--- src/rtl/multi_debounce.sv ---
`timescale 1ns/1ps
// multi_debounce: multi-channel push-button debouncer.
// Each channel has a SYNC_STAGES-deep synchronizer and a 4-state
// stability FSM (ZERO/WAIT1/ONE/WAIT0). The FSM samples on a tick shared by
// all channels, with period 2^TICK_W. db, rise and fall are registered.
// Optional long-press detector: define MULTI_DEBOUNCE_LONGPRESS_EN to build
// it. Without it, long_press is tied to 0.
module multi_debounce #(
   parameter int CH          = 4,
   parameter int TICK_W      = 13,
   parameter int STABLE      = 3,
   parameter int SYNC_STAGES = 2,
   parameter int LONG_TICKS  = 64
) (
   input  logic          clk,
   input  logic          reset,
   input  logic [CH-1:0] btn,
   output logic [CH-1:0] db,
   output logic [CH-1:0] rise,
   output logic [CH-1:0] fall,
   output logic          tick,
   output logic [CH-1:0] long_press
);

   localparam int CNT_W = $clog2(STABLE + 1);
   localparam logic [CNT_W-1:0] CNT_LAST = CNT_W'(STABLE - 1);

   typedef enum logic [1:0] {
      ZERO  = 2'd0,
      WAIT1 = 2'd1,
      ONE   = 2'd2,
      WAIT0 = 2'd3
   } state_t;

   // Parameter sanity checks, evaluated at elaboration time.
   if (CH < 1)          begin : g_bad_ch     $error("CH must be >= 1");          end
   if (STABLE < 1)      begin : g_bad_stable $error("STABLE must be >= 1");      end
   if (SYNC_STAGES < 2) begin : g_bad_sync   $error("SYNC_STAGES must be >= 2"); end
   if (LONG_TICKS < 1)  begin : g_bad_long   $error("LONG_TICKS must be >= 1");  end

   logic [TICK_W-1:0] tick_cnt_reg;

   // Free-running tick counter shared by every channel. It wraps naturally.
   always_ff @(posedge clk or posedge reset) begin
      if (reset) tick_cnt_reg <= '0;
      else       tick_cnt_reg <= tick_cnt_reg + 1'b1;
   end

   // Tick is asserted while the counter is all ones. The first tick
   // therefore comes P-1 cycles after reset is released.
   assign tick = &tick_cnt_reg;

   for (genvar gi = 0; gi < CH; gi++) begin : g_ch
      logic [SYNC_STAGES-1:0] sync_reg;
      logic                   s;
      state_t                 state_reg;
      logic [CNT_W-1:0]       cnt_reg;
      logic                   db_reg;
      logic                   rise_reg;
      logic                   fall_reg;

      // Input synchronizer; only the last stage feeds the FSM.
      always_ff @(posedge clk or posedge reset) begin
         if (reset) sync_reg <= '0;
         else       sync_reg <= {sync_reg[SYNC_STAGES-2:0], btn[gi]};
      end

      assign s = sync_reg[SYNC_STAGES-1];

      // Stability FSM. An input change always aborts a pending transition,
      // even when it lands on a tick. The outputs are registered together
      // with the state.
      always_ff @(posedge clk or posedge reset) begin
         if (reset) begin
            state_reg <= ZERO;
            cnt_reg   <= '0;
            db_reg    <= 1'b0;
            rise_reg  <= 1'b0;
            fall_reg  <= 1'b0;
         end else begin
            rise_reg <= 1'b0;
            fall_reg <= 1'b0;
            case (state_reg)
               ZERO: begin
                  if (s) begin
                     state_reg <= WAIT1;
                     cnt_reg   <= '0;
                  end
               end
               WAIT1: begin
                  if (!s) begin
                     state_reg <= ZERO;
                  end else if (tick) begin
                     if (cnt_reg == CNT_LAST) begin
                        state_reg <= ONE;
                        db_reg    <= 1'b1;
                        rise_reg  <= 1'b1;
                     end else begin
                        cnt_reg <= cnt_reg + 1'b1;
                     end
                  end
               end
               ONE: begin
                  if (!s) begin
                     state_reg <= WAIT0;
                     cnt_reg   <= '0;
                  end
               end
               WAIT0: begin
                  if (s) begin
                     state_reg <= ONE;
                  end else if (tick) begin
                     if (cnt_reg == CNT_LAST) begin
                        state_reg <= ZERO;
                        db_reg    <= 1'b0;
                        fall_reg  <= 1'b1;
                     end else begin
                        cnt_reg <= cnt_reg + 1'b1;
                     end
                  end
               end
               default: begin
                  state_reg <= ZERO;
                  db_reg    <= 1'b0;
               end
            endcase
         end
      end

      assign db[gi]   = db_reg;
      assign rise[gi] = rise_reg;
      assign fall[gi] = fall_reg;

`ifdef MULTI_DEBOUNCE_LONGPRESS_EN
      localparam int LONG_W = $clog2(LONG_TICKS + 1);
      localparam logic [LONG_W-1:0] LONG_MAX = LONG_W'(LONG_TICKS);
      localparam logic [LONG_W-1:0] LONG_PRE = LONG_W'(LONG_TICKS - 1);

      logic [LONG_W-1:0] long_cnt_reg;
      logic              long_reg;

      // Long-press counter. It counts ticks spent in ONE and holds across a
      // brief WAIT0 bounce, so it fires only once per press. It saturates at
      // LONG_TICKS.
      always_ff @(posedge clk or posedge reset) begin
         if (reset) begin
            long_cnt_reg <= '0;
            long_reg     <= 1'b0;
         end else begin
            long_reg <= 1'b0;
            case (state_reg)
               ONE: begin
                  if (tick && (long_cnt_reg != LONG_MAX)) begin
                     long_cnt_reg <= long_cnt_reg + 1'b1;
                     if (long_cnt_reg == LONG_PRE) long_reg <= 1'b1;
                  end
               end
               WAIT0:   long_cnt_reg <= long_cnt_reg;
               default: long_cnt_reg <= '0;
            endcase
         end
      end

      assign long_press[gi] = long_reg;
`else
      assign long_press[gi] = 1'b0;
`endif
   end

endmodule

--- config.mk ---
export PLATFORM = asap7
export DESIGN_NAME = multi_debounce
export DESIGN_NICKNAME = d
export VERILOG_FILES = /design/src/rtl/multi_debounce.sv
export SDC_FILE = /design/constraint.sdc
export NUM_CORES = 1
export LEC_CHECK = 0
export BUFFER_PORTS_ARGS = -buffer_cell BUFx3_ASAP7_75t_R
export CAP_MARGIN = 20
export CORE_ASPECT_RATIO = 0.8
export CORE_MARGIN = 0.75
export CORE_UTILIZATION = 35
export CORNER = TC
export CTS_BUF_LIST = BUFx8_ASAP7_75t_R
export CTS_CLUSTER_SIZE = 12
export DETAILED_ROUTE_END_ITERATION = 6
export PLACE_DENSITY_LB_ADDON = 0.2
export SYNTH_ARGS = -nofsm -noshare
export SYNTH_HDL_FRONTEND = slang
export SYNTH_SLANG_ARGS = --single-unit
--- constraint.sdc ---
# times in ps, capacitances in fF
create_clock -name clk -period 350 [get_ports clk]
set_input_delay 17.5 -clock clk [delete_from_list [all_inputs] [get_ports clk]]
set_output_delay 17.5 -clock clk [all_outputs]
set_load 1 [all_outputs]
## After elaboration in Yosys (flattened, before gate mapping)

Index checks and enable logic that the tools add are counted.

| word-level totals | value |
|---|---|
| register bits | 49 |
| logic and storage cells | 231 |
| bits of input ports | 6 |
| output and inout port bits | 17 |

| operators by class | value |
|---|---|
| muxes and demuxes | 116 |
| eq/ne operators | 64 |
| add/sub/neg operators | 5 |
| reduce and logical (&&, ||, !) cells | 21 |

Operator list:

| operator | number |
|---|---|
| $mux 2 | 56 |
| $ne 2x2->1 const B | 32 |
| $pmux 2 s4 | 8 |
| $mux 1 | 48 |
| $ne 3x3->1 const B | 16 |
| $reduce_and 7->1 | 4 |
| $eq 2x2->1 const B | 12 |
| $reduce_and 6->1 | 4 |
| $reduce_and 4->1 | 4 |
| $add 13x1->13 const B | 1 |
| $reduce_and 13->1 | 1 |
| $add 2x1->2 const B | 4 |
| $eq 2x1->1 const B | 4 |
| $logic_not 2->1 | 4 |
| $pmux 1 s2 | 4 |
| $reduce_bool 2->1 | 4 |

## Logic depth before layout (Yosys ltp)

Gate-level depths: netlist of the first run.

| logic depth | value |
|---|---|
| depth in word-level cells | 5 |
| mapped depth | 6 |
| mapped depth without buffers | 5 |

## Worst setup path after synthesis of the first run

Ideal clock, no wire load.

| timing | value |
|---|---|
| kind | reg2reg |
| start point | register tick_cnt_reg[0] |
| end point | register g_ch[2].db_reg |
| clock period less this slack | 268.2 ps |
| required time | 321.8 ps |
| stages on the path, launching flop included | 6 |
| path buffers | 1 |
| setup time | 28.2 ps |
| slack | 81.8 ps |
| data arrival time | 240.0 ps |
| cell sequence | DFFASRHQNx1 -> OR4x2 -> OR2x6 -> BUFx12f -> OR5x1 -> AOI211x1 |

| on the way | value |
|---|---|
| longest elaborated chain between the ends | 3 |
| elaborated cells on any way between the ends | 4 |
| those cells by class | 2 x eq/ne; 2 x reduce/logical |

Ends and longest elaborated chain:

| item | RTL line | text |
|---|---|---|
| from (decl) | 41 | `logic [TICK_W-1:0] tick_cnt_reg;` |
| from (signal assigned) | 46 | `else tick_cnt_reg <= tick_cnt_reg + 1'b1;` |
| $reduce_and 13->1 * | 51 | `assign tick = &tick_cnt_reg;` |
| $ne 2x2->1 (no line) | -- |  |
| $reduce_and 7->1 (no line) * | -- |  |
| to (signal assigned) | 77 | `db_reg <= 1'b0;` |
| to (signal assigned) | 96 | `db_reg <= 1'b1;` |
| to (signal assigned) | 115 | `db_reg <= 1'b0;` |
| to (decl) | 58 | `logic db_reg;` |

Every way passes the cells marked *; elsewhere a longest branch is shown, timed or not.
A chain may end at the register's enable or synchronous reset.

## Worst setup path in the final report of the first run

| timing | value |
|---|---|
| start point | register tick_cnt_reg[0] |
| end point | output tick |

| on the way | value |
|---|---|
| longest elaborated chain between the ends | 1 |

Ends and longest elaborated chain:

| item | RTL line | text |
|---|---|---|
| $reduce_and 13->1 | 51 |  |
| to (decl) | 21 | `output logic tick,` |

Every way passes these cells.

==> metrics.yaml, run 1 <==
synthArstFlopShare: 1.00
final.setup.worst_slack_ps: 34.4
p_leak_nw: 27.5
dpl.hpwl_microns: 357
slowest_stage: "DFFASRHQNx1"
max_stage_delay_ps: 77
cpMostUsedCell: "BUFx3"
crit_chain: "OR4x2, NOR2x1, BUFx3, NAND2x1, INVx1, BUFx3"
crit_required_ps: 333
pre_cts_ws_ps: 77.8
clock_path_buffers: 2
min_path_cells: 3
ys_warn_count: 1
place.gp.congestion: 0.526
fmax_mhz: 3170
yosysUniqueCellTypes: 35
grt_pass1_vias: 1931
start_kind: "flip-flop"
setup_viol_count_final: 0
irDropWorstVdd_mv: 2.66
synth_area_per_cell_sq_um: 0.154
yosysTopAreaCellShare: 0.527
critPathMaxFanout: 16
cts_buffers: 5
clock_latency_ps: 49
status: "complete, no violations"
place.port_buffers: 18
dieWidth_microns: 12.7
post_drt_wl_per_cell_microns: 1.40
reg2reg_depth: 4
areaGrowthSynthToFinish_pct: 16.7
hold_path.class: "input pin to flip-flop"
post-route-period-util: 0.902
die_h_microns: 10.5
gr-total-overflow: 0
whs_ps: 1.91
powerDensity_nw_per_um2: 5470
syn_inst: 229
yosys.cell_count.top_type: "DFFASRHQNx1"
slew_headroom: 0.339
grt_max_degree: 50
rrSetupSlack_ps: 75
io_pins: 23
initial_utilization: 0.354
cts_tree: "done"
hold_viol: 0
grt_usage: 0.0496
drtIter0Drc: 48
wl_m4_microns: 29
rr_startpoint: "tick_cnt_reg[0]"
drv_cap: 0
dieArea_sq_um: 133
firstDrtPassIters: 2
rsz0062_at_grt: "no"
drcViolationCount: 0
routed-via-count: 2130
insertedDiodeCount: 0
period_needed_ps: 316
routed_wl_microns: 510
path_class: "flip-flop to output pin"
min_from: "btn[3]"
worst_pin_slew_ps: 212
synth_seq_cells: 49
core_sq_um: 99.6
synth_common_cells: "DFFASRHQNx1, INVx1, BUFx2, NOR2x1, OR3x1"
synth-seq-area-share: 0.527
rows: 33
min_to: "g_ch[3].sync_reg[0]"
htreeDepth: 2
clock-root-buffer: "BUFx8"
crit_path_end_kind: "output pin"
clk_pin_slew_worst_paths_ps: 17
ant_nets: 0
drive_above_1_share: 0.258
ys_top_cells_by_area: "DFFASRHQNx1, INVx1, XOR2x2"
fin_skew_ps: 2.57
ys.flop_type: "DFFASRHQNx1"
tns_ps: 0
fillers: 521
m3_length_microns: 251
yosysTopAreaCell: "DFFASRHQNx1"
largest_reg_flops: 13
wirelength_m2_microns: 214
report.final.slew_viol_count: 0
avgViaCountPerCell: 5.85
cts.sinks: 49
grt_pass1_wl_microns: 855
final_net_count: 303
cp.arrival_ps: 298
r2r_end: "g_ch[3].db_reg"
post-route-util: 0.413
synth.cell_area_sq_um: 35.2
per-stage QoR:
step / cells / instance area [sq um] / power, mW
after floorplan: 280 / 37.5 / 0.122
after global placement: 345 / 39.3 / 0.123
after detailed placement: 345 / 39.3 / 0.124
after CTS: 361 / 40.9 / 0.227
after global routing: 364 / 41.1 / 0.235
final: 364 / 41.1 / 0.225
repair_timing:
action / 4_1_cts / 5_1_grt
setup buffers: 0 / 0
resized for setup: 0 / 0
endpoints found under the hold margin: 4 / 3
hold buffers: 8 / 3
critical path: cells and delay by family (launching register included):
family,cells,cell delay (ps)
buf+inv,3,73
simple gates,3,95
flops,1,77
per-layer routing:
metal,global-route usage,vias up,part of all wire
M1,-,824,-
M2,0.112,1217,0.42
M3,0.0986,70,0.49
M4,0.0191,19,0.057
M5,0.0133,0,0.027
M6,0,0,0
M7,0,-,0
placed cells by master (no fill, tap or decap), drive strengths merged, types with 2 or more instances in the layout:
master,n
OR4,9
AND2,5
BUF,35
XOR2,9
NOR2,14
OAI21,4
AOI211,2
INV,43
OR2,5
DFFASRHQN,49
OA211,4
NAND2,4
XNOR2,4
AO221,3
AND4,6
TIEHI,49
AOI21,2
OA21,10
AND3,10
AO21,4
TIELO,4
AND5,4
OR3,13
how the worst max path moves through the flow:
stage | end | depth (start not counted) | startpoint
4_1_cts | tick | 6 | tick_cnt_reg[0]
3_5_place_dp | g_ch[2].db_reg | 4 | tick_cnt_reg[0]
2_1_floorplan | g_ch[2].db_reg | 5 | tick_cnt_reg[0]
5_1_grt | tick | 6 | tick_cnt_reg[0]
6_report | tick | 6 | tick_cnt_reg[0]
3_3_place_gp | g_ch[2].db_reg | 4 | tick_cnt_reg[0]
where the power goes:
part	total (mW)	switching, mW	leakage [nW]	internal (mW)
sequential	0.106	0.00184	7.57	0.105
combinational	0.0165	0.0108	18.6	0.00567
clock	0.102	0.0518	1.27	0.0504
cells by family after synthesis:
group | share of synthesized area
compound gates | 0.108
xor+xnor | 0.0592
buf+inv | 0.0993
flops | 0.527
other cells | 0.00248
simple gates | 0.204
final cells by class:
class                      instances  area (sq um)  share of cell area
multi-input combinational        118          13.1               0.318
clock inverter                     3         0.131             0.00319
tap                               66          1.92              0.0468
inverter                          40          1.76              0.0429
sequential                        49          18.6               0.452
tie                               53          2.32              0.0564
timing repair buffer              30          2.46              0.0599
clock buffer                       5         0.875              0.0213
Power figures use the tool's default switching activity.
==> run 2, diff against run 1 <==
- HOLD_SLACK_MARGIN: default -> 8.0
==> run 2 against run 1 <==
Via count grew 0.42%. Sequential cell count is the same. Count of clock-buffer cells in the layout is the same. Clock skew grew 0.065 ps. Die area is the same. Highest routed layer unchanged. Register-to-register slack is essentially flat. Setup slack is essentially flat. Worst hold slack gained 10 ps. Combinational power is essentially flat. Final area grew 0.18%. Power grew 0.14%. Largest cell class unchanged.
==> metrics.yaml, run 2 (synthesis results as in run 1) <==
fin_skew_ps: 2.64  # +0.0649 ps
grt_pass1_wl_microns: 864  # +1.1%
critPathMaxFanout: 16  # unchanged
die_h_microns: 10.5  # unchanged
cp_num_buf_inv: 3  # unchanged
ant_nets: 0  # unchanged
routed-via-count: 2139  # +0.42%
clock_path_buffers: 2  # unchanged
grt_pass1_vias: 1961  # +1.6%
cts_setup_buffers: 0  # unchanged
cts_tree: "done"
tns_ps: 0  # unchanged
gr-total-overflow: 0  # unchanged
post-route-util: 0.414  # +0.000732
dpl.hpwl_microns: 357  # unchanged
areaGrowthSynthToFinish_pct: 16.9
dieArea_sq_um: 133  # unchanged
io_pins: 23  # unchanged
drcViolationCount: 0  # unchanged
clk_pin_slew_worst_paths_ps: 18  # about the same
fmax_mhz: 3170  # about the same
initial_utilization: 0.354  # unchanged
multi_input_area_sq_um: 13.1  # unchanged
drtIter0Drc: 47  # -2.1%
dieWidth_microns: 12.7  # unchanged
avgViaCountPerCell: 5.86  # +0.15%
final_cell_mix: "DFFASRHQNx1, TIEHIx1, INVx1"
powerDensity_nw_per_um2: 5470  # about the same
crit_chain: "OR4x2, NOR2x1, BUFx3, NAND2x1, INVx1, BUFx3"
path_class: "flip-flop to output pin"
worst_pin_slew_ps: 212  # -0.00272 ps
start_kind: "flip-flop"
p_total_mw: 0.225  # +0.14%
crit_required_ps: 333  # about the same
post-route-period-util: 0.902  # about the same
core_sq_um: 99.6  # unchanged
p_leak_nw: 27.6  # +0.25%
period_needed_ps: 316  # -0.0109 ps
grt_max_degree: 50  # unchanged
htreeDepth: 2  # unchanged
fillers: 519  # -0.38%
place.gp.congestion: 0.526  # unchanged
grt_usage: 0.0501  # +0.000426
crit_path_end_kind: "output pin"
cts_buffers: 5  # unchanged
crit_start: "tick_cnt_reg[0]"
cts.sinks: 49  # unchanged
cp.arrival_ps: 298  # about the same
insertedDiodeCount: 0  # unchanged
largest_reg_flops: 13  # unchanged
hold_viol: 0  # unchanged
m3_length_microns: 251  # unchanged
slowest_stage: "DFFASRHQNx1"
status: "complete, no violations"
drv_cap: 0  # unchanged
setup_viol_count_final: 0  # unchanged
rows: 33  # unchanged
routed_wl_microns: 510  # unchanged
final_net_count: 304  # +0.33%
hold_path.class: "input pin to asynchronous set/reset pin"
clock_latency_ps: 49  # about the same
clock-root-buffer: "BUFx8"
firstDrtPassIters: 2  # unchanged
wirelength_m2_microns: 216  # +0.93%
drive_above_1_share: 0.261  # +0.00248
slew_headroom: 0.339  # about the same
irDropWorstVdd_mv: 2.66  # about the same
cpMostUsedCell: "BUFx3"
post_drt_wl_per_cell_microns: 1.40  # -0.27%
rsz0062_at_grt: "no"
max_stage_delay_ps: 77  # about the same
report.final.slew_viol_count: 0  # unchanged
rr_startpoint: "tick_cnt_reg[0]"
wl_m4_microns: 28  # -3.4%
routed.top_layer: "M5"
seq_area_sq_um: 18.6  # unchanged
place.port_buffers: 18  # unchanged
worst_path_dominant_cell_family: "simple AND/OR/NAND/NOR gates"
-- run 2: timing repair --
item / 4_1_cts / 5_1_grt
resized for setup: 0 / 0
setup endpoints to repair: 0 / 0
endpoints found under the hold margin: 4 / 0
hold buffers: 12 / 0
-- run 2: final timing paths --
| path | cells after the start | endpoint | slack, ps |
|---|---|---|---|
| max | 6 | tick | 34 |
| min | 2 | g_ch[1].sync_reg[0] | 12 |
| max reg2reg | 4 | g_ch[3].db_reg | 76 |
| min reg2reg | 1 | g_ch[3].sync_reg[1] | 46 |
| max in group asynchronous | 2 | g_ch[2].cnt_reg[1] | 294 |
| min in group clk | 4 | g_ch[2].sync_reg[0] | 18 |
-- run 2: final cells by class --
| cell class | count | area share |
|---|---|---|
| clock buffer | 5 | 0.0212 |
| clock inverter | 3 | 0.00318 |
| inverter | 40 | 0.0428 |
| multi-input combinational | 118 | 0.317 |
| sequential | 49 | 0.451 |
| tap | 66 | 0.0467 |
| tie | 53 | 0.0563 |
| timing repair buffer | 31 | 0.0616 |
-- run 2: power breakdown --
| group | leakage (nW) | internal [mW] | switching [mW] |
|---|---|---|---|
| Clock | 1.27 | 0.0505 | 0.0519 |
| Sequential | 7.57 | 0.105 | 0.00183 |
| Combinational | 18.7 | 0.00581 | 0.0109 |
-- run 2: stage by stage --
stage | setup slack (ps) | instance area [sq um] | instances | hold slack (ps)
after floorplan | 81.8 | 37.5 | 280 | 7.12
after CTS | 33.6 | 41.2 | 365 | 16.9
after global placement | 80.2 | 39.3 | 345 | 21.5
final | 34.5 | 41.2 | 365 | 11.9
after global routing | 21.1 | 41.2 | 365 | 16.0
after detailed placement | 77.8 | 39.3 | 345 | 21.6
-- run 2: per-layer routing --
metal  track usage  up-vias
M7               0        -
M6               0        0
M5          0.0139        0
M4          0.0191       19
M3          0.0995       73
M2           0.113     1221
M1               -      826
